This design was run with a modified .lib file in place of the original IHP SG13G2 PDK's. Gate delays, capacitances and power were changed (see the excerpt below), so these are not the results of the original IHP SG13G2. The PDK's .lef, .gds and wire RC files are unchanged.

`src/rtl/mmio_pkg.sv`:
```
// Shared types and constants for the MMIO initiator: FSM states, slot ids,
// slot geometry and the latched-request record.
package mmio_pkg;

    typedef enum logic [1:0] {
        ST_IDLE   = 2'd0,
        ST_ACCESS = 2'd1,
        ST_RESP   = 2'd2
    } state_t;

    typedef enum logic [1:0] {
        SLOT_NONE = 2'd0,
        SLOT_GPIO = 2'd1,
        SLOT_AUX  = 2'd2
    } slot_t;

    localparam logic [31:0] GPIO_BASE_DEF = 32'h1001_0024;
    localparam logic [31:0] AUX_BASE_DEF  = 32'h1001_0030;
    // Slot sizes in bytes (2 and 4 words).
    localparam logic [31:0] GPIO_SPAN = 32'd8;
    localparam logic [31:0] AUX_SPAN  = 32'd16;

    // Request captured in IDLE and presented to the peripheral during ACCESS.
    typedef struct packed {
        logic        we;
        logic [31:0] wdata;
        logic [31:0] word_off;
        slot_t       slot;
    } acc_t;

endpackage

```
`src/rtl/mmio_decoder.sv`:
```
// Combinational address decode: byte address -> slot id, word offset, hit.
// Misaligned addresses never hit.
module mmio_decoder
    import mmio_pkg::*;
#(
    parameter logic [31:0] GPIO_BASE = GPIO_BASE_DEF,
    parameter logic [31:0] AUX_BASE  = AUX_BASE_DEF
) (
    input  logic [31:0] addr,
    output slot_t       slot,
    output logic [31:0] word_off,
    output logic        hit
);

    logic [31:0] gpio_d;
    logic [31:0] aux_d;
    logic        aligned;

    // Unsigned distance from each base; a single compare covers both bounds.
    assign gpio_d  = addr - GPIO_BASE;
    assign aux_d   = addr - AUX_BASE;
    assign aligned = (addr[1:0] == 2'b00);

    // Pick the slot and convert the byte offset to a word offset.
    always_comb begin
        slot     = SLOT_NONE;
        word_off = '0;
        if (aligned && (gpio_d < GPIO_SPAN)) begin
            slot     = SLOT_GPIO;
            word_off = {2'b00, gpio_d[31:2]};
        end else if (aligned && (aux_d < AUX_SPAN)) begin
            slot     = SLOT_AUX;
            word_off = {2'b00, aux_d[31:2]};
        end
    end

    assign hit = (slot != SLOT_NONE);

endmodule

```
`src/rtl/mmio_initiator.sv`:
```
// CPU-side MMIO initiator: decodes a single request into a GPIO (fixed wait)
// or AUX (ack handshake with timeout) access and returns a one-cycle
// completion pulse with data and error qualifier.
module mmio_initiator
    import mmio_pkg::*;
#(
    parameter logic [31:0] GPIO_BASE = GPIO_BASE_DEF,
    parameter logic [31:0] AUX_BASE  = AUX_BASE_DEF,
    parameter int unsigned GPIO_WAIT = 1,
    parameter int unsigned TIMEOUT   = 15
) (
    input  logic        clk,
    input  logic        rst,
    input  logic        cpu_req,
    input  logic        cpu_we,
    input  logic [31:0] cpu_addr,
    input  logic [31:0] cpu_wdata,
    output logic [31:0] cpu_rdata,
    output logic        cpu_ready,
    output logic        cpu_err,
    output logic [31:0] per_addr,
    output logic [31:0] per_wdata,
    output logic        per_we,
    output logic        per_sel_gpio,
    output logic        per_sel_aux,
    input  logic [31:0] per_rdata_gpio,
    input  logic [31:0] per_rdata_aux,
    input  logic        per_ack_aux
);

    // Counter value on the final GPIO cycle / final AUX cycle before timeout.
    localparam logic [7:0] GPIO_LAST = GPIO_WAIT[7:0];
    localparam logic [7:0] TO_LAST   = 8'(TIMEOUT - 1);

    state_t      state_q, state_d;
    acc_t        acc_q;
    logic [7:0]  cnt_q;
    logic [31:0] rdata_q;
    logic        err_q;

    slot_t       dec_slot;
    logic [31:0] dec_off;
    logic        dec_hit;

    logic        resp_load;
    logic        resp_err;
    logic [31:0] resp_data;

    mmio_decoder #(
        .GPIO_BASE (GPIO_BASE),
        .AUX_BASE  (AUX_BASE)
    ) u_dec (
        .addr     (cpu_addr),
        .slot     (dec_slot),
        .word_off (dec_off),
        .hit      (dec_hit)
    );

    // State register; reset aborts any access without a completion pulse.
    always_ff @(posedge clk or posedge rst) begin
        if (rst) state_q <= ST_IDLE;
        else     state_q <= state_d;
    end

    // Next state and the response to load on entry to RESP.
    always_comb begin
        state_d   = state_q;
        resp_load = 1'b0;
        resp_err  = 1'b0;
        resp_data = '0;
        unique case (state_q)
            ST_IDLE: begin
                if (cpu_req) begin
                    if (dec_hit) begin
                        state_d = ST_ACCESS;
                    end else begin
                        state_d   = ST_RESP;
                        resp_load = 1'b1;
                        resp_err  = 1'b1;
                    end
                end
            end
            ST_ACCESS: begin
                if (acc_q.slot == SLOT_GPIO) begin
                    if (cnt_q == GPIO_LAST) begin
                        state_d   = ST_RESP;
                        resp_load = 1'b1;
                        resp_data = acc_q.we ? '0 : per_rdata_gpio;
                    end
                end else if (per_ack_aux) begin
                    // Ack beats a timeout expiring on the same cycle.
                    state_d   = ST_RESP;
                    resp_load = 1'b1;
                    resp_data = acc_q.we ? '0 : per_rdata_aux;
                end else if (cnt_q >= TO_LAST) begin
                    state_d   = ST_RESP;
                    resp_load = 1'b1;
                    resp_err  = 1'b1;
                end
            end
            ST_RESP: state_d = ST_IDLE;
            default: state_d = ST_IDLE;
        endcase
    end

    // Request capture, saturating wait counter and response registers.
    always_ff @(posedge clk or posedge rst) begin
        if (rst) begin
            acc_q   <= '0;
            cnt_q   <= '0;
            rdata_q <= '0;
            err_q   <= 1'b0;
        end else begin
            if (state_q == ST_IDLE) begin
                cnt_q <= '0;
                if (cpu_req) begin
                    acc_q <= '{we: cpu_we, wdata: cpu_wdata,
                               word_off: dec_off, slot: dec_slot};
                end
            end else if ((state_q == ST_ACCESS) && (cnt_q != 8'hFF)) begin
                cnt_q <= cnt_q + 8'd1;
            end
            if (resp_load) begin
                rdata_q <= resp_data;
                err_q   <= resp_err;
            end
        end
    end

    assign cpu_ready    = (state_q == ST_RESP);
    assign cpu_err      = cpu_ready & err_q;
    assign cpu_rdata    = rdata_q;
    assign per_addr     = acc_q.word_off;
    assign per_wdata    = acc_q.wdata;
    assign per_we       = acc_q.we;
    assign per_sel_gpio = (state_q == ST_ACCESS) && (acc_q.slot == SLOT_GPIO);
    assign per_sel_aux  = (state_q == ST_ACCESS) && (acc_q.slot == SLOT_AUX);

endmodule

```
`config.mk`:
```
export PLATFORM = ihp-sg13g2
export DESIGN_NAME = mmio_initiator
export DESIGN_NICKNAME = d
export VERILOG_FILES = /design/src/rtl/mmio_pkg.sv /design/src/rtl/mmio_decoder.sv /design/src/rtl/mmio_initiator.sv
export SDC_FILE = /design/constraint.sdc
export NUM_CORES = 1
export LEC_CHECK = 0
export BUFFER_PORTS_ARGS = -buffer_cell sg13g2_buf_4
export CORE_MARGIN = 22
export CORE_UTILIZATION = 35
export DETAILED_ROUTE_END_ITERATION = 8
export HOLD_SLACK_MARGIN = 0.12
export LIB_FILES = /design/modified/sg13g2_stdcell_typ_1p20V_25C.lib
export SLEW_MARGIN = 25
export SYNTH_ARGS = -nofsm -noshare
export SYNTH_HDL_FRONTEND = slang
export SYNTH_SLANG_ARGS = --single-unit
export TNS_END_PERCENT = 50
```
`constraint.sdc`:
```
create_clock -name clk -period 2.5 [get_ports clk]
set_input_delay 0.375 -clock clk [delete_from_list [all_inputs] [get_ports clk]]
set_output_delay 0.375 -clock clk [all_outputs]
set_load 0.02 [all_outputs]
```
`ihp-sg13g2_excerpts/config.mk`:
```
# Excerpt of ihp-sg13g2/config.mk
# The design's config.mk overrides what is set with ?=.
export DONT_USE_CELLS += \
sg13g2_lgcp_1 \
sg13g2_sighold \
sg13g2_slgcp_1 \
sg13g2_dfrbp_2
export CORE_MARGIN ?= 17.5
export PLACE_DENSITY ?= 0.65
export MIN_ROUTING_LAYER    ?= Metal2
export MAX_ROUTING_LAYER    ?= Metal5
```
`ihp-sg13g2_excerpts/tech.lef`:
```
# Excerpt of ihp-sg13g2/lef/sg13g2_tech.lef
LAYER Metal1
  TYPE ROUTING ;
  DIRECTION HORIZONTAL ;
  PITCH 0.42 ;
  WIDTH 0.16 ;
END Metal1
LAYER Metal2
  TYPE ROUTING ;
  DIRECTION VERTICAL ;
  PITCH 0.48 ;
  WIDTH 0.20 ;
END Metal2
LAYER Metal3
  TYPE ROUTING ;
  DIRECTION HORIZONTAL ;
  PITCH 0.42 ;
  WIDTH 0.20 ;
END Metal3
LAYER Metal4
  TYPE ROUTING ;
  DIRECTION VERTICAL ;
  PITCH 0.48 ;
  WIDTH 0.20 ;
END Metal4
LAYER Metal5
  TYPE ROUTING ;
  DIRECTION HORIZONTAL ;
  PITCH 0.42 ;
  WIDTH 0.20 ;
END Metal5
# Excerpt of ihp-sg13g2/lef/sg13g2_stdcell.lef
SITE CoreSite
  CLASS CORE ;
  SIZE 0.48 BY 3.78 ;
END CoreSite
```
`ihp-sg13g2_excerpts/setRC.tcl`:
```
# Excerpt of ihp-sg13g2/setRC.tcl
# kohm/um and pF/um, for estimates until the routed wires are extracted.
set_layer_rc -layer Metal2 -resistance 2.53519E-03 -capacitance 1.69121E-04
set_layer_rc -layer Metal3 -resistance 1.54329E-03 -capacitance 1.82832E-04
set_layer_rc -layer Metal4 -resistance 6.31424E-04 -capacitance 1.66454E-04
set_layer_rc -layer Metal5 -resistance 6.84051E-04 -capacitance 8.57431E-05
set_wire_rc -signal -resistance 2.07259E-03 -capacitance 1.73072E-04
set_wire_rc -clock -resistance 2.48603E-03 -capacitance 1.44812E-04
```
`ihp-sg13g2_excerpts/modified/cells.lib`:
```
/* modified .lib: these are not the original PDK's values */
/* Excerpt of the modified library that the flow read. Cells: for some kinds of gate, the type with
   the most instances after synthesis (run 1). Some cells of the worst setup path after synthesis
   (run 1) are included. Some of that path's arcs have their delay table, with only the index points
   near the path's slews and loads. Of an arc's conditions, only those that set its delay on the
   path are kept. The other tables are samples, cut to their first index points. Other cells,
   attributes and tables are omitted. */
/* /design/modified/sg13g2_stdcell_typ_1p20V_25C.lib (modified) */
library (sg13g2_stdcell_typ_1p20V_25C) {
  delay_model : table_lookup;
  capacitive_load_unit (1,pf);
  leakage_power_unit : "1pW";
  time_unit : "1ns";
  voltage_unit : "1V";
  nom_voltage : 1.2;
  power_lut_template (POWER_7x7ds1) {
    variable_1 : input_transition_time;
    variable_2 : total_output_net_capacitance;
  }
  lu_table_template (TIMING_DELAY_7x7ds1) {
    variable_1 : input_net_transition;
    variable_2 : total_output_net_capacitance;
  }
  power_lut_template (passive_POWER_7x1ds1) {
    variable_1 : input_transition_time;
  }
  cell (sg13g2_a21oi_1) {
    area : 9.072;
    cell_leakage_power : 119.056;
    pin (Y) {
      direction : "output";
      function : "!((A1*A2)+B1)";
    }
    pin (A1) {
      direction : "input";
      capacitance : 0.0030742;
    }
    pin (A2) {
      direction : "input";
      capacitance : 0.00311048;
    }
    pin (B1) {
      direction : "input";
      capacitance : 0.00293586;
    }
  }
  cell (sg13g2_a221oi_1) {
    area : 14.5152;
    pin (Y) {
      direction : "output";
      function : "!((A1*A2)+(B1*B2)+C1)";
      timing () {
        related_pin : "B1";
        timing_sense : negative_unate;
        timing_type : combinational;
        when : "(A1 * !A2 * B2 * !C1)";
        cell_fall (TIMING_DELAY_7x7ds1) {
          index_1 ("0.0186, 0.0966");
          index_2 ("0.001, 0.0234");
          values ( \
            "0.0429568, 0.13211", \
            "0.0726011, 0.171895" \
          );
        }
      }
    }
    pin (A1) {
      direction : "input";
      capacitance : 0.00302588;
    }
    pin (A2) {
      direction : "input";
      capacitance : 0.00306252;
    }
    pin (B1) {
      direction : "input";
      capacitance : 0.00298302;
    }
    pin (B2) {
      direction : "input";
      capacitance : 0.003081;
    }
    pin (C1) {
      direction : "input";
      capacitance : 0.00291302;
    }
  }
  cell (sg13g2_and2_1) {
    area : 9.072;
    cell_leakage_power : 93.5748;
    pin (X) {
      direction : "output";
      function : "(A*B)";
    }
    pin (A) {
      direction : "input";
      capacitance : 0.00249171;
    }
    pin (B) {
      direction : "input";
      capacitance : 0.0024854;
    }
  }
  cell (sg13g2_and4_1) {
    area : 14.5152;
    pin (X) {
      direction : "output";
      function : "(A*B*C*D)";
      timing () {
        related_pin : "D";
        timing_sense : positive_unate;
        timing_type : combinational;
        cell_rise (TIMING_DELAY_7x7ds1) {
          index_1 ("0.174, 0.3294");
          index_2 ("0.001, 0.0234");
          values ( \
            "0.135466, 0.196144", \
            "0.158189, 0.220819" \
          );
        }
      }
    }
    pin (A) {
      direction : "input";
      capacitance : 0.00232237;
    }
    pin (B) {
      direction : "input";
      capacitance : 0.00244587;
    }
    pin (C) {
      direction : "input";
      capacitance : 0.00244137;
    }
    pin (D) {
      direction : "input";
      capacitance : 0.00244917;
    }
  }
  cell (sg13g2_buf_1) {
    area : 7.2576;
    cell_leakage_power : 56.2617;
    pin (X) {
      direction : "output";
      function : "A";
      internal_power () {
        related_pin : "A";
        rise_power (POWER_7x7ds1) {
          index_1 ("0.0186, 0.0966, 0.174");
          index_2 ("0.001, 0.0234, 0.039");
          values ( \
            "0.00285721, 0.00306221, 0.00305695", \
            "0.00272152, 0.00288955, 0.00292795", \
            "0.00274052, 0.00286379, 0.0028681" \
          );
        }
      }
    }
    pin (A) {
      direction : "input";
      capacitance : 0.00215022;
    }
  }
  cell (sg13g2_buf_16) {
    area : 45.36;
    pin (X) {
      direction : "output";
      function : "A";
      timing () {
        related_pin : "A";
        timing_sense : positive_unate;
        timing_type : combinational;
        cell_fall (TIMING_DELAY_7x7ds1) {
          index_1 ("0.0186, 0.0966, 0.174");
          index_2 ("0.001, 0.3744");
          values ( \
            "0.0561794, 0.115308", \
            "0.0891397, 0.14942", \
            "0.111024, 0.173122" \
          );
        }
      }
    }
    pin (A) {
      direction : "input";
      capacitance : 0.0161974;
    }
  }
  cell (sg13g2_dfrbpq_1) {
    area : 48.9888;
    cell_leakage_power : 290.994;
    pin (Q) {
      direction : "output";
      function : "IQ";
      timing () {
        related_pin : "CLK";
        timing_sense : non_unate;
        timing_type : rising_edge;
        cell_rise (TIMING_DELAY_7x7ds1) {
          index_1 ("0.0186, 0.0966");
          index_2 ("0.001, 0.0234, 0.039");
          values ( \
            "0.14537, 0.206047, 0.246331", \
            "0.180311, 0.241523, 0.281915" \
          );
        }
      }
    }
    pin (CLK) {
      direction : "input";
      capacitance : 0.00218805;
      internal_power () {
        rise_power (passive_POWER_7x1ds1) {
          index_1 ("0.0186, 0.0966");
          values ( \
            "0.00839557, 0.00810198" \
          );
        }
      }
    }
    pin (D) {
      direction : "input";
      capacitance : 0.0011215;
    }
    pin (RESET_B) {
      direction : "input";
      capacitance : 0.00401846;
    }
    ff (IQ,IQN) {
      clear : "RESET_B'";
      clocked_on : "CLK";
      next_state : "D";
    }
  }
  cell (sg13g2_inv_1) {
    area : 5.4432;
    cell_leakage_power : 31.5016;
    pin (Y) {
      direction : "output";
      function : "!(A)";
      timing () {
        related_pin : "A";
        timing_sense : negative_unate;
        timing_type : combinational;
        cell_rise (TIMING_DELAY_7x7ds1) {
          index_1 ("0.0186, 0.0966, 0.174");
          index_2 ("0.001, 0.0234, 0.039");
          values ( \
            "0.0146009, 0.0602768, 0.0909773", \
            "0.0282817, 0.0904391, 0.122363", \
            "0.0351161, 0.114331, 0.149978" \
          );
        }
      }
    }
    pin (A) {
      direction : "input";
      capacitance : 0.00260938;
    }
  }
  cell (sg13g2_mux2_1) {
    area : 18.144;
    cell_leakage_power : 145.34;
    pin (X) {
      direction : "output";
      function : "(!S*A0)+(S*A1)";
      timing () {
        related_pin : "A0";
        timing_sense : positive_unate;
        timing_type : combinational;
        cell_rise (TIMING_DELAY_7x7ds1) {
          index_1 ("0.0186, 0.0966");
          index_2 ("0.001, 0.0234");
          values ( \
            "0.06221, 0.117818", \
            "0.0901744, 0.146045" \
          );
        }
      }
      internal_power () {
        related_pin : "S";
        rise_power (POWER_7x7ds1) {
          index_1 ("0.0186, 0.0966");
          index_2 ("0.001, 0.0234");
          values ( \
            "0.00862293, 0.0089845", \
            "0.00853616, 0.00887939" \
          );
        }
      }
    }
    pin (A0) {
      direction : "input";
      capacitance : 0.0025303;
    }
    pin (A1) {
      direction : "input";
      capacitance : 0.002625;
    }
    pin (S) {
      direction : "input";
      capacitance : 0.00459578;
    }
  }
  cell (sg13g2_nand2_1) {
    area : 7.2576;
    cell_leakage_power : 65.8089;
    pin (Y) {
      direction : "output";
      function : "!(A*B)";
    }
    pin (A) {
      direction : "input";
      capacitance : 0.00305909;
    }
    pin (B) {
      direction : "input";
      capacitance : 0.00315681;
    }
  }
  cell (sg13g2_nand3_1) {
    area : 9.072;
    pin (Y) {
      direction : "output";
      function : "!(A*B*C)";
      timing () {
        related_pin : "B";
        timing_sense : negative_unate;
        timing_type : combinational;
        cell_fall (TIMING_DELAY_7x7ds1) {
          index_1 ("0.0966, 0.174");
          index_2 ("0.001, 0.0234, 0.039");
          values ( \
            "0.0626477, 0.176221, 0.250063", \
            "0.0761852, 0.201143, 0.276273" \
          );
        }
      }
    }
    pin (A) {
      direction : "input";
      capacitance : 0.00305256;
    }
    pin (B) {
      direction : "input";
      capacitance : 0.00319006;
    }
    pin (C) {
      direction : "input";
      capacitance : 0.00315792;
    }
  }
  cell (sg13g2_nor2_1) {
    area : 7.2576;
    cell_leakage_power : 55.5587;
    pin (Y) {
      direction : "output";
      function : "!(A+B)";
    }
    pin (A) {
      direction : "input";
      capacitance : 0.00337515;
    }
    pin (B) {
      direction : "input";
      capacitance : 0.00324016;
    }
  }
  cell (sg13g2_nor4_2) {
    area : 21.7728;
    pin (Y) {
      direction : "output";
      function : "!(A+B+C+D)";
      timing () {
        related_pin : "A";
        timing_sense : negative_unate;
        timing_type : combinational;
        cell_rise (TIMING_DELAY_7x7ds1) {
          index_1 ("0.0186, 0.0966");
          index_2 ("0.001, 0.0468");
          values ( \
            "0.110092, 0.382253", \
            "0.135293, 0.407999" \
          );
        }
      }
    }
    pin (A) {
      direction : "input";
      capacitance : 0.00639236;
    }
    pin (B) {
      direction : "input";
      capacitance : 0.00634605;
    }
    pin (C) {
      direction : "input";
      capacitance : 0.00629599;
    }
    pin (D) {
      direction : "input";
      capacitance : 0.00614271;
    }
  }
  cell (sg13g2_o21ai_1) {
    area : 9.072;
    cell_leakage_power : 65.8528;
    pin (Y) {
      direction : "output";
      function : "!((A1+A2)*B1)";
      timing () {
        related_pin : "A1";
        timing_sense : negative_unate;
        timing_type : combinational;
        cell_rise (TIMING_DELAY_7x7ds1) {
          index_1 ("0.0186, 0.0966");
          index_2 ("0.001, 0.0234, 0.039");
          values ( \
            "0.0601573, 0.201264, 0.297886", \
            "0.0858135, 0.230429, 0.327305" \
          );
        }
      }
    }
    pin (A1) {
      direction : "input";
      capacitance : 0.00367499;
    }
    pin (A2) {
      direction : "input";
      capacitance : 0.00364125;
    }
    pin (B1) {
      direction : "input";
      capacitance : 0.0034985;
    }
  }
  cell (sg13g2_or3_1) {
    area : 12.7008;
    cell_leakage_power : 87.7846;
    pin (X) {
      direction : "output";
      function : "(A+B+C)";
      timing () {
        related_pin : "A";
        timing_sense : positive_unate;
        timing_type : combinational;
        cell_rise (TIMING_DELAY_7x7ds1) {
          index_1 ("0.0186, 0.0966");
          index_2 ("0.001, 0.0234, 0.039");
          values ( \
            "0.060683, 0.124265, 0.165353", \
            "0.0991155, 0.163068, 0.204118" \
          );
        }
      }
    }
    pin (A) {
      direction : "input";
      capacitance : 0.00230886;
    }
    pin (B) {
      direction : "input";
      capacitance : 0.00224959;
    }
    pin (C) {
      direction : "input";
      capacitance : 0.00213874;
    }
  }
  cell (sg13g2_tielo) {
    area : 7.2576;
    cell_leakage_power : 41.6506;
    pin (L_LO) {
      direction : "output";
      function : "0";
    }
  }
  cell (sg13g2_xnor2_1) {
    area : 14.5152;
    cell_leakage_power : 151.918;
    pin (Y) {
      direction : "output";
      function : "!(A^B)";
      timing () {
        related_pin : "B";
        timing_sense : non_unate;
        timing_type : combinational;
        cell_rise (TIMING_DELAY_7x7ds1) {
          index_1 ("0.0186, 0.0966, 0.174");
          index_2 ("0.001, 0.0234");
          values ( \
            "0.056568, 0.216252", \
            "0.0905269, 0.259468", \
            "0.111825, 0.300596" \
          );
        }
      }
    }
    pin (A) {
      direction : "input";
      capacitance : 0.00528448;
    }
    pin (B) {
      direction : "input";
      capacitance : 0.00478301;
    }
  }
}
```
Results with the modified .lib:
Word-level counts from Yosys, hierarchy flattened
Index checks and enable logic that the tools add are counted.

storage, ports and cells
  flip-flop bits (word level) = 110
  input bits = 133
  word-level logic and storage cells = 64

operators by class
  add/subtract/negate cells = 3
  order comparisons = 3
  eq/ne operators = 9
  muxes and demuxes = 29
  bitwise gates (word level) = 1
  reduce and logical (&&, ||, !) cells = 11

operators with widths
  kind                      count
  $mux W32                  7
  $sub A32 B29 Y32 const B  2
  $lt A32 B4 Y1 const B     1
  $lt A32 B5 Y1 const B     1
  $mux W30                  1
  $mux W2                   8
  $mux W8                   2
  $add A8 B1 Y8 const B     1
  $eq A8 B1 Y1 const B      1
  $ge A8 B4 Y1 const B      1
  $mux W1                   8
  $ne A8 B8 Y1 const B      1
  $logic_and A1 B1 Y1       5
  $eq A2 B1 Y1 const B      2
  $eq A2 B2 Y1 const B      2
  $logic_not A2 Y1          2
  $ne A4 B3 Y1 const B      1
  $pmux W1 S2               2
  $pmux W2 S2               1
  $reduce_bool A2 Y1        2
  $ne A3 B3 Y1 const B      1
  $reduce_and A3 Y1         1
  $ne A2 B2 Y1 const B      1
  $reduce_and A2 Y1         1
  $and A1 B1 Y1             1

Logic depth before layout (Yosys ltp)
Gate-level depths: netlist (run 1).

  depth in word-level cells = 9
  gate-level depth with buffers = 8

By module
From an unflattened synthesis (run 1), not the netlist that was laid out.

second synthesis, totals
  cells, all modules = 583
  area, all modules = 10284.5 µm²

by module, submodules not included
  module          instances  cells an instance  area an instance (µm²)
  mmio_initiator  1          508                9587.8
  mmio_decoder    1          75                 696.7

Worst setup path after synthesis (run 1)
No wires, ideal clock.

  path type = input port to flip-flop
  start point = input cpu_addr[15]
  end point = register rdata_q[0], in the netlist cpu_rdata[0]
  library setup time = 0.112 ns
  arrival time = 1.267 ns
  required time = 2.388 ns
  path slack = 1.121 ns
  cell stages on the path = 8
  buffers on the path = 2
  path through = nor4_2 -> and4_1 -> a221oi_1 -> xnor2_1 -> nand3_1 -> buf_4 -> buf_16 -> a21oi_2

between the ends
  word-level cells in the longest chain between the ends = 9
  elaborated cells on any way between the ends = 12

RTL lines
  item                  RTL line               RTL
  start, declared       mmio_initiator.sv:16   input logic [31:0] cpu_addr,
  $sub A32 B29 Y32      mmio_decoder.sv:21     assign aux_d = addr - AUX_BASE;
  $lt A32 B5 Y1         mmio_decoder.sv:31     end else if (aligned && (aux_d < AUX_SPAN)) begin
  $logic_and A1 B1 Y1   mmio_decoder.sv:31
  $mux W2               mmio_decoder.sv:31
  $mux W2 *             mmio_decoder.sv:28     if (aligned && (gpio_d < GPIO_SPAN)) begin
  $reduce_bool A2 Y1 *  mmio_decoder.sv:37     assign hit = (slot != SLOT_NONE);
  $mux W1 *             mmio_initiator.sv:74   if (dec_hit) begin
  $mux W1 *             mmio_initiator.sv:73   if (cpu_req) begin
  $pmux W1 S2 *         mmio_initiator.sv:71   unique case (state_q)
  end signal, assigned  mmio_initiator.sv:124  rdata_q <= resp_data;
  end, declared         mmio_initiator.sv:38   logic [31:0] rdata_q;

Every way passes the cells marked *; elsewhere a longest branch is shown, timed or not.
A chain may end at the register's enable or synchronous reset.

Final worst setup path (run 1)
  start point = input cpu_addr[20]
  end point = register rdata_q[16], in the netlist cpu_rdata[16]

Same word-level chain as after synthesis.

The excerpt's cells in the synthesized netlist (run 1)
cells by type
  cell type                      count  area (µm²)
  buf_1                          83     602.4
  dfrbpq_1                       80     3919.1
  nor2_1                         47     341.1
  a21oi_1                        43     390.1
  mux2_1                         36     653.2
  nand2_1                        14     101.6
  inv_1                          14     76.2
  nand3_1                        13     117.9
  o21ai_1                        10     90.7
  and2_1                         7      63.5
  buf_16                         3      136.1
  nor4_2                         3      65.3
  a221oi_1                       3      43.5
  or3_1                          3      38.1
  and4_1                         2      29.0
  xnor2_1                        1      14.5
  tielo                          1      7.3
  types not in the excerpt (14)  108    1279.8
  total                          471    7969.4

Slew, load and delay along the worst setup path after synthesis (run 1)
No wires, ideal clock.

launch
  path type = input port to flip-flop
  arrival at the input port = 0.3750 ns

arcs
  cell type  timing arc  edge in and out  slew at the input (ns)  fanout  output load (pF)  arc delay (ns)
  nor4_2     A->Y        fall->rise       0.0000                  6       0.0180            0.2048
  and4_1     D->X        rise->rise       0.2069                  2       0.0053            0.1519
  a221oi_1   B1->Y       rise->fall       0.0354                  1       0.0048            0.0647
  xnor2_1    B->Y        fall->rise       0.0698                  3       0.0099            0.1449
  nand3_1    B->Y        rise->fall       0.1488                  1       0.0034            0.0846
  buf_4      A->X        fall->fall       0.0539                  8       0.0631            0.1092
  buf_16     A->X        fall->fall       0.0553                  10      0.0611            0.0813
  a21oi_2    A2->Y       fall->rise       0.0253                  1       0.0011            0.0505

end of the path
  arrival time = 1.2669 ns
  required time = 2.3876 ns
  path slack = 1.1207 ns

Results with the modified .lib:
==> reports/qor.yml, run 1 <==
min_path:
  worstHoldPathType: "reg -> reg"
  hold-path-cell-count: 2
die:
  io_pins: 234
  num_tap_cells: 0
  rows: 39
  die_w_um: 194.9
  dieArea_um2: 37990
  coreArea_um2: 22220
  start_util_pct: 35.87
  chipHeight_um: 194.9
power_and_ir_drop:
  ir_worst_vdd_mv: 8.169
  pwr_density_cell_nw_per_um2: 226.4
  p_leak_nw: 536.7
grt:
  antenna_found_initial: 0
  track_usage_pct: 7.254
  overflow: 0
  grt_max_degree: 17
  grt_pass1_wl_um: 31040
  grt_pass1_vias: 4186
run_status:
  outcome: "complete, but fails checks"
  violations: "fanout limit"
sta:
  maxSlewHeadroom_pct: 89.56
  final-hold-violation-count: 0
  fin_skew_ns: 0.01086
  rsz0062_at_grt: "false"
  setup_viol: 0
  drv_fanout: 1
  maxSlewViolCount: 0
  fin_tns_setup_ns: 0
  post-route-min-period_ns: 1.648
  timing.fmax_mhz: 607.0
  worst_pin_slew_ns: 0.2618
  period_share_pct: 65.90
setup_path:
  crit_fanout: 7
  startpoint: "cpu_addr[20]"
  reg2regPathDepth: 8
  endpoint: "cpu_rdata[16]$_DFFE_PP0P_"
  reg2reg_to: "cpu_rdata[5]$_DFFE_PP0P_"
  regToRegStartpoint: "cnt_q[7]$_DFFE_PP0P_"
  startpoint_type: "primary input"
  slowest_stage: "nand3_1"
  reg2reg_slack_ns: 1.03
  crit_arrival_ns: 1.78
  crit_chain: "buf_4, nor3_1, nand4_1, a221oi_1, xnor2_1, nand3_1, buf_2, buf_1, a21oi_2"
  end_kind: "register"
  required_ns: 2.63
  slowest_delay_ns: 0.27
  worstSetupPathType: "in -> reg"
synthesis:
  synth_area_um2: 7971
  ys_warn_count: 1
  synth_area_leaders: "dfrbpq_1 49%, mux2_1 8.2%, buf_1 7.6%"
  yosysTopAreaCell: "dfrbpq_1"
  synthFlopType: "dfrbpq_1"
  synth_seq_area_share_pct: 49.18
  synth.most_common_cell: "buf_1"
  synth_cells: 471
  synth-seq-cells: 80
  synth.distinct_cells: 31
  yosys-top-cells-count: "83 x buf_1, 80 x dfrbpq_1, 47 x nor2_1, 43 x a21oi_1, 36 x mux2_1"
  synth_area_per_cell_um2: 16.92
  synth_top_area_share_pct: 49.18
detailed_routing:
  drcViolationCount: 0
  routed-wl-metal4_um: 366
  vias: 3807
  drtPass1Iterations: 4
  wl_metal2_um: 10470
  drt-wirelength-per-cell_um: 30.75
  drtAntennaViolNets: 0
  drtIter0Drc: 153
  vias_per_cell: 5.665
  wirelength_um: 20660
  wl_metal3_um: 9829
placed_design:
  dp_hpwl_um: 17520
  io_buffer_count: 203
  dpl-instance-area_um2: 10660
  gp_congestion: 0.6185
clocking:
  post_cts_resized: 0
  clk_pin_slew_worst_paths_ns: 0.02
  cts_tree: "done"
  ctsLongestPathBuffers: 2
  post-cts-setup-buffer-count: 0
  cts_hold_buf: 0
  htree_num_levels: 4
  root_buffer: "buf_8"
  numCtsBuffers: 17
  cts_num_sinks: 80
  clock_latency_ns: 0.25
finish:
  num-fill-cells: 1228
  antenna-diode-count: 0
  fin_nets: 807
  design_area_um2: 11410
  area_growth_pct: 43.09
  drive_gt1_share_pct: 38.54
job:
  cap_violations: 0
[how the worst min path moves through the flow]
stage	endpoint	from
global route	per_wdata[29]$_DFFE_PP0P_	cpu_wdata[29]
floorplan	per_addr[1]$_DFFE_PP0P_	per_addr[1]$_DFFE_PP0P_
detailed placement	per_addr[1]$_DFFE_PP0P_	per_addr[1]$_DFFE_PP0P_
global placement	per_addr[1]$_DFFE_PP0P_	per_addr[1]$_DFFE_PP0P_
finish	per_addr[1]$_DFFE_PP0P_	per_addr[1]$_DFFE_PP0P_
CTS	per_addr[1]$_DFFE_PP0P_	per_addr[1]$_DFFE_PP0P_
[worst max-delay path, delay by kind of cell]
family / cells / cell delay [ns]
compound gates: 2 / 0.22
xor+xnor: 1 / 0.20
buf+inv: 3 / 0.36
simple gates: 3 / 0.62
[routing by layer]
metal   GRT usage, %  vias up  share of wire, %
Metal4        0.2904        0               1.8
Metal2         17.27     1723                51
Metal1             -     2033                 -
Metal5             0        -                 0
Metal3         12.05       51                48
[layout make-up]
cell class	count	area, µm²	share of cell area, %
flip-flops and latches	80	3919	34.36
clock buffers	17	749.3	6.570
repair buffers	246	3264	28.62
tie cells	30	217.7	1.909
inverters	14	76.20	0.6682
multi-input cells	285	3179	27.87
[logic make-up (layout without fill, tap and decap cells)]
kind of cell | Yosys count | count (layout) | share of synthesized area, %
AOI/OAI and AO/OA | 125 | 125 | 17.56
xor gates and xnor gates | 1 | 1 | 0.1821
buffers and inverters | 105 | 277 | 10.86
DFF | 80 | 80 | 49.18
muxes | 36 | 36 | 8.196
other | 1 | 30 | 0.09107
and+or+nand+nor | 123 | 123 | 13.93
[cell usage in the layout, fill, tap and decap left out, types with 3 or more instances in the layout]
master    instances
nor4_2            3
tielo            30
nand3_1          13
inv_1            14
a221oi_1          3
nor2_1           47
mux2_1           36
dfrbpq_1         80
or3_1             3
nor4_1            3
buf_16           16
buf_1            40
nand4_1           8
nor3_1            6
nand2_1          14
a21oi_2          32
and3_1            3
a21oi_1          43
buf_2             3
a21o_1            5
a22oi_1          32
nor2b_1           5
and2_1            7
nand2b_1          4
buf_4           203
o21ai_1          10
[registers in the layout, summed over array words and instances (netlist names)]
register	flops
state_q	2
cnt_q	8
per_addr	2
cpu_rdata	32
acc_q	2
per_wdata	32
per_we	1
err_q	1
[metrics by stage]
step	hold WS, ns	std cells	setup slack (ns)	power (W)	utilization (%)
2_1_floorplan	0.2333	500	1.121	0.001600	-
3_3_place_gp	0.2620	655	0.6522	0.001742	47.96
3_5_place_dp	0.2539	655	0.6019	0.001746	47.96
4_1_cts	0.2609	672	0.8592	0.002604	51.33
5_1_grt	0.2472	672	0.6626	0.002685	51.33
6_report	0.2593	672	0.8524	0.002582	51.33
[where the power goes]
part / switching [W] / total (W) / internal, W
sequential: 0.0000279 / 0.00141 / 0.00138
combinational: 0.000182 / 0.000325 / 0.000143
clock: 0.000369 / 0.000845 / 0.000476
(Power assumes the default switching activity.)
==> run 2, diff against run 1 <==
--- a/config.mk
+++ b/config.mk
@@ -5,6 +5,7 @@
 export SDC_FILE = /design/constraint.sdc
 export NUM_CORES = 1
 export LEC_CHECK = 0
+export ABC_AREA = 1
 export BUFFER_PORTS_ARGS = -buffer_cell sg13g2_buf_4
 export CORE_MARGIN = 22
 export CORE_UTILIZATION = 35
==> constraint.sdc (replaced) <==
create_clock -name clk -period 1.6 [get_ports clk]
set_input_delay 0.24 -clock clk [delete_from_list [all_inputs] [get_ports clk]]
set_output_delay 0.24 -clock clk [all_outputs]
set_load 0.02 [all_outputs]
Results with the modified .lib:
==> reports/qor.yml, run 2 <==
clocking:
  clk_pin_slew_worst_paths_ns: 0.02  # about the same
  post-cts-setup-buffer-count: 0  # unchanged
  post_cts_resized: 0  # unchanged
  root_buffer: "buf_8"
  cts_num_sinks: 80  # unchanged
  ctsLongestPathBuffers: 2  # unchanged
  htree_num_levels: 4  # unchanged
  cts_hold_buf: 0  # unchanged
  clock_latency_ns: 0.26  # about the same
  cts_tree: "done"
  numCtsBuffers: 17  # unchanged
power_and_ir_drop:
  ir_worst_vdd_mv: 5.660  # -31%
  pwr_density_cell_nw_per_um2: 343.9  # +52%
  p_leak_nw: 550.2  # +2.5%
  p_total_w: 0.004115  # +59%
setup_path:
  required_ns: 1.75  # -0.88 ns
  regToRegStartpoint: "cnt_q[7]$_DFFE_PP0P_"
  worstSetupPathType: "reg -> reg"
  slowest_delay_ns: 0.24  # -0.03 ns
  reg2reg_slack_ns: 0.38  # -0.65 ns
  path_buf_inv: 2  # -1
  startpoint: "cnt_q[7]$_DFFE_PP0P_"
  crit_chain: "nor4_1, nand2_1, nand2_1, nand3_1, nand2_2, buf_2, buf_1, nand3_1, nand2_1"
  startpoint_type: "register"
  crit_fanout: 8  # +1
  reg2regPathDepth: 9  # +1
  cp.depth: 9  # unchanged
  end_kind: "register"
  endpoint: "cpu_rdata[8]$_DFFE_PP0P_"
  slowest_stage: "nor4_1"
  crit_arrival_ns: 1.37  # -0.41 ns
  cpLargestDelayFamily: "simple AND/OR/NAND/NOR gates"
  cp_common_cell: "nand2_1"
  reg2reg_to: "cpu_rdata[8]$_DFFE_PP0P_"
synthesis:
  synth.distinct_cells: 27  # -13%
  synthFlopType: "dfrbpq_1"
  synth-seq-cells: 80  # unchanged
  synth_cells: 601  # +28%
  synth_compound_area_share_pct: 4.889  # -13 points
  synth_seq_area_share_pct: 46.94  # -2.2 points
  synthMuxAreaShare_pct: 7.171  # -1.0 points
  synth.most_common_cell: "nand2_1"
  yosysTopAreaCell: "dfrbpq_1"
  ys_warn_count: 1  # unchanged
  synth_area_um2: 8350  # +4.8%
  synth_comb_area_leader: "simple AND/OR/NAND/NOR gates"
  synth_area_per_cell_um2: 13.89  # -18%
  yosys-top-cells-count: "159 x nand2_1, 80 x dfrbpq_1, 76 x inv_1, 74 x buf_1, 52 x nand3_1"
  synth_top_area_share_pct: 46.94  # -2.2 points
  synth_area_leaders: "dfrbpq_1 47%, nand2_1 14%, mux2_1 7.2%"
  yosys.area_share.simple_pct: 26.94  # +13 points
  synth_xor_area_share_pct: 0.1738  # -0.0083 points
finish:
  design_area_um2: 11960  # +4.9%
  num-fill-cells: 1339  # +9.0%
  layout_commonest_cell: "buf_4"
  fin_nets: 947  # +17%
  area_growth_pct: 43.29
  layout_common_cells: "204 x buf_4, 159 x nand2_1, 80 x dfrbpq_1"
  drive_gt1_share_pct: 31.03  # -7.5 points
  stdcell_count: 812  # +21%
  antenna-diode-count: 0  # unchanged
sta:
  period_share_pct: 76.50
  rsz0062_at_grt: "false"
  worst_pin_slew_ns: 0.2344  # -0.02741 ns
  maxSlewViolCount: 0  # unchanged
  fin_tns_setup_ns: 0  # unchanged
  maxSlewHeadroom_pct: 90.65  # +1.1 points
  setup_viol: 0  # unchanged
  fin_skew_ns: 0.02471  # +0.01385 ns
  post-route-min-period_ns: 1.224
  timing.fmax_mhz: 817.0
  final-hold-violation-count: 0  # unchanged
  drv_fanout: 1  # unchanged
die:
  io_pins: 234  # unchanged
  chipHeight_um: 198.5  # +1.8%
  coreArea_um2: 23300  # +4.9%
  die_w_um: 198.5  # +1.8%
  rows: 40  # +2.6%
  start_util_pct: 35.84  # about the same
  num_tap_cells: 0  # unchanged
  dieArea_um2: 39380  # +3.7%
job:
  cap_violations: 0  # unchanged
detailed_routing:
  vias_per_cell: 5.096  # -10%
  drcViolationCount: 0  # unchanged
  wl_metal2_um: 11010  # +5.2%
  drtAntennaViolNets: 0  # unchanged
  drtPass1Iterations: 4  # unchanged
  vias: 4138  # +8.7%
  wl_metal3_um: 10000  # +1.7%
  drtIter0Drc: 168  # +9.8%
  drt-wirelength-per-cell_um: 26.12  # -15%
  wirelength_um: 21210  # +2.6%
  routed-wl-metal4_um: 197  # -46%
run_status:
  violations: "fanout limit"
  outcome: "complete, but fails checks"
grt:
  track_usage_pct: 7.183  # -0.071 points
  grt_pass1_vias: 4549  # +8.7%
  antenna_found_initial: 0  # unchanged
  overflow: 0  # unchanged
  grt_max_degree: 17  # unchanged
  grt_pass1_wl_um: 31710  # +2.2%
placed_design:
  gp_congestion: 0.6041  # -2.3%
  io_buffer_count: 203  # unchanged
  dp_cells: 790  # +21%
  dpl-instance-area_um2: 11130  # +4.5%
  dp_hpwl_um: 18340  # +4.7%
min_path:
  worstHoldPathType: "in -> reg"
## run 2: cell types whose count changed after synthesis, sizes merged, moves of 6 or more
cell	change
nand2	+157
a21oi	-74
inv	+67
nand3	+39
o21ai	+34
a22oi	-32
nor2	-21
and2	-6
buf	-6
## run 2: worst min path at each step
stage	from	endpoint	cells after the start	slack (ns)
final	cpu_wdata[30]	per_wdata[30]$_DFFE_PP0P_	2	0.15
after global routing	cpu_wdata[19]	per_wdata[19]$_DFFE_PP0P_	2	0.12
after CTS	cpu_wdata[30]	per_wdata[30]$_DFFE_PP0P_	2	0.14
after detailed placement	cpu_rdata[11]$_DFFE_PP0P_	cpu_rdata[11]$_DFFE_PP0P_	2	0.25
after global placement	cpu_rdata[8]$_DFFE_PP0P_	cpu_rdata[8]$_DFFE_PP0P_	2	0.25
after floorplan	per_addr[0]$_DFFE_PP0P_	per_addr[0]$_DFFE_PP0P_	2	0.24
## run 2: worst reg2reg max path: stages (launching register included)
cell and delay, ns:
dfrbpq_1 0.17, nor4_1 0.24, nand2_1 0.08, nand2_1 0.04, nand3_1 0.10, nand2_2 0.07, buf_2 0.12, buf_1 0.16
nand3_1 0.10, nand2_1 0.03
## run 2: metal layers
metal   GRT usage (%)  share of wire (%)
Metal4        0.06803               0.93
Metal2          17.03                 52
Metal5              0                  0
Metal3          12.16                 47
## run 2: logic make-up after synthesis
group | after synthesis
flops | 80
mux | 33
xor+xnor | 1
simple gates | 275
compound gates | 45
other cells | 1
buf+inv | 166
## run 2: through the flow
stage | hold WS, ns | setup slack [ns] | utilization, %
after floorplan | 0.2358 | 0.3966 | -
after global placement | 0.2471 | 0.2296 | 47.79
after detailed placement | 0.2510 | 0.1650 | 47.79
after CTS | 0.1353 | 0.3774 | 51.00
after global routing | 0.1210 | 0.2341 | 51.36
final | 0.1534 | 0.3760 | 51.36
## run 2: cell type report
class	count	area (µm²)	area share, %
Tie cell	30	217.7	1.820
Multi-Input combinational cell	354	3271	27.34
Sequential cell	80	3919	32.76
Inverter	81	457.2	3.822
Timing Repair Buffer	250	3349	28.00
Clock buffer	17	749.3	6.263
## run 2: power breakdown
part / switching (W) / total (W) / internal, W
registers: 0.0000463 / 0.00221 / 0.00217
logic: 0.000349 / 0.000588 / 0.000238
clock network: 0.000571 / 0.00131 / 0.000744
==> run 3, diff against run 2 <==
==> constraint.sdc (replaced) <==
create_clock -name clk -period 1.1 [get_ports clk]
set_input_delay 0.165 -clock clk [delete_from_list [all_inputs] [get_ports clk]]
set_output_delay 0.165 -clock clk [all_outputs]
set_load 0.02 [all_outputs]
Results with the modified .lib:
==> reports/qor.yml, run 3 (synthesis gave the netlist of run 2 again) <==
setup_path:
  startpoint: "acc_q[1]$_DFFE_PP0P_"
  endpoint: "cpu_rdata[25]$_DFFE_PP0P_"
  cp.depth: 11  # +2
  regToRegStartpoint: "acc_q[1]$_DFFE_PP0P_"
  reg2reg_slack_ns: 0.09  # -0.29 ns
  startpoint_type: "register"
  crit_chain: "inv_1, nand2_1, nor3_2, nand4_1, buf_4, nand3_1, nand2_2, buf_4, buf_4, nand3_1, nand2_1"
  path_buf_inv: 4  # +2
  crit_arrival_ns: 1.15  # -0.22 ns
  slowest_delay_ns: 0.16  # -0.08 ns
  cp_common_cell: "buf_4"
  slowest_stage: "dfrbpq_1"
  reg2regPathDepth: 11  # +2
  crit_fanout: 8  # unchanged
  cpLargestDelayFamily: "simple AND/OR/NAND/NOR gates"
  required_ns: 1.24  # -0.51 ns
  reg2reg_to: "cpu_rdata[25]$_DFFE_PP0P_"
  end_kind: "register"
  worstSetupPathType: "reg -> reg"
detailed_routing:
  wirelength_um: 23850  # +12%
  drtPass1Iterations: 4  # unchanged
  drtAntennaViolNets: 0  # unchanged
  drcViolationCount: 0  # unchanged
  drtIter0Drc: 193  # +15%
  vias_per_cell: 4.982  # -2.2%
  vias: 4618  # +12%
  drt-wirelength-per-cell_um: 25.73  # -1.5%
placed_design:
  dp_cells: 833  # +5.4%
  gp_congestion: 0.6218  # +2.9%
  dp_hpwl_um: 18690  # +1.9%
  place_ws_ns: -0.1007  # -0.2657 ns
  io_buffer_count: 203  # unchanged
sta:
  holdWs_ns: 0.1261  # -0.02730 ns
  worst_pin_slew_ns: 0.1837  # -0.05072 ns
  final-hold-violation-count: 0  # unchanged
  fin_tns_setup_ns: 0  # unchanged
  fin_skew_ns: 0.01223  # -0.01248 ns
  maxSlewViolCount: 0  # unchanged
  post-route-min-period_ns: 1.010  # -0.2138 ns
  timing.fmax_mhz: 989.9  # +21%
  worst_slack_ns: 0.08981  # -0.2862 ns
  maxSlewHeadroom_pct: 92.67  # +2.0 points
  setup_viol: 0  # unchanged
  period_share_pct: 91.84  # +15 points
  drv_fanout: 1  # unchanged
power_and_ir_drop:
  p_sw_share_pct: 23.84  # +0.36 points
  net-switching-power_w: 0.001460  # +51%
  pwr_density_cell_nw_per_um2: 451.2  # +31%
  pwr-share-clk_pct: 31.0  # -0.9 points
  pwr-share-comb_pct: 16.3  # +2.0 points
  p_seq_share_pct: 52.7  # -1.1 points
  p_total_w: 0.006125  # +49%
  p_leak_nw: 495.7  # -9.9%
  ir_worst_vdd_mv: 18.28  # +220%
  p_int_w: 0.004664  # +48%
finish:
  layout_common_cells: "214 x buf_4, 158 x nand2_1, 78 x dfrbpq_1"
  area_growth_pct: 62.58
  num-fill-cells: 1225  # -8.5%
  layout_commonest_cell: "buf_4"
  stdcell_count: 927  # +14%
  drive_gt1_share_pct: 29.56  # -1.5 points
  fin_nets: 1062  # +12%
  antenna-diode-count: 0  # unchanged
die:
  io_pins: 234  # unchanged
  chipHeight_um: 198.5  # unchanged
  rows: 40  # unchanged
  coreArea_um2: 23300  # unchanged
  die_w_um: 198.5  # unchanged
  num_tap_cells: 0  # unchanged
  start_util_pct: 35.84  # unchanged
  dieArea_um2: 39380  # unchanged
clocking:
  clk_pin_slew_worst_paths_ns: 0.02  # about the same
  root_buffer: "buf_8"
  numCtsBuffers: 17  # unchanged
  cts_tree: "done"
  cts_num_sinks: 80  # unchanged
  ctsLongestPathBuffers: 2  # unchanged
  htree_num_levels: 4  # unchanged
  clock_latency_ns: 0.25  # about the same
job:
  cap_violations: 0  # unchanged
grt:
  grt_pass1_wl_um: 35210  # +11%
  overflow: 0  # unchanged
  track_usage_pct: 7.990  # +0.81 points
  grt_max_degree: 17  # unchanged
  grt_pass1_vias: 4892  # +7.5%
  antenna_found_initial: 0  # unchanged
run_status:
  outcome: "complete, but fails checks"
  violations: "fanout limit"
min_path:
  worstHoldPathType: "in -> reg"
[run 3: cell types whose count changed in the layout (fill, tap and decap cells not counted), sizes merged]
cell,change
dlygate4sd3,+62
buf,+53
[run 3: power groups by stage]
| stage | Clock (W) | Sequential [W] | Combinational [W] |
|---|---|---|---|
| 2_1_floorplan | 0 | 0.00321 | 0.000519 |
| 3_3_place_gp | 0 | 0.00323 | 0.000877 |
| 3_5_place_dp | 0 | 0.00324 | 0.000883 |
| 4_1_cts | 0.00195 | 0.00322 | 0.000965 |
| 5_1_grt | 0.00206 | 0.00324 | 0.00110 |
| 6_report | 0.00190 | 0.00323 | 0.000998 |
[run 3: layout make-up]
| class | count | area [µm²] | share of cell area, % |
|---|---|---|---|
| clock buffer | 17 | 749.3 | 5.520 |
| inverter | 81 | 459.0 | 3.381 |
| multi-input combinational | 354 | 3297 | 24.29 |
| sequential | 80 | 3923 | 28.90 |
| tie | 30 | 217.7 | 1.604 |
| timing repair buffer | 365 | 4930 | 36.31 |
[run 3: layer usage]
metal	up-vias	wire, µm	track usage, %
Metal5	-	0	0
Metal4	0	536	0
Metal1	2510	-	-
Metal3	85	10570	12.93
Metal2	2023	12750	19.80
[run 3: how the worst min path moves through the flow]
stage	startpoint	slack, ns	depth (start not counted)	endpoint
floorplan	per_addr[0]$_DFFE_PP0P_	0.24	2	per_addr[0]$_DFFE_PP0P_
global placement	cpu_rdata[1]$_DFFE_PP0P_	0.25	2	cpu_rdata[1]$_DFFE_PP0P_
detailed placement	cpu_rdata[26]$_DFFE_PP0P_	0.25	2	cpu_rdata[26]$_DFFE_PP0P_
CTS	per_rdata_aux[27]	0.12	5	cpu_rdata[27]$_DFFE_PP0P_
global route	per_rdata_gpio[12]	0.12	5	cpu_rdata[12]$_DFFE_PP0P_
finish	per_rdata_aux[26]	0.13	5	cpu_rdata[26]$_DFFE_PP0P_
[run 3: what timing repair did]
action | 4_1_cts | 5_1_grt
pin swaps | 1 | 6
hold endpoints to repair | 45 | 10
gates resized for setup | 1 | 6
setup endpoints to repair | 34 | 21
setup buffers | 1 | 9
hold buffers | 54 | 13
[run 3: per-stage QoR]
| step | cell area (µm²) | util (%) |
|---|---|---|
| after floorplan | 8562 | - |
| after global placement | 11610 | 49.83 |
| after detailed placement | 11610 | 49.83 |
| after CTS | 13270 | 56.94 |
| after global routing | 13580 | 58.27 |
| final | 13580 | 58.27 |
[run 3: worst reg2reg max path: cells and delay by family, from the launching register on]
family | cells | stage delay, ns
simple gates | 7 | 0.46
buf+inv | 4 | 0.30
flops | 1 | 0.16
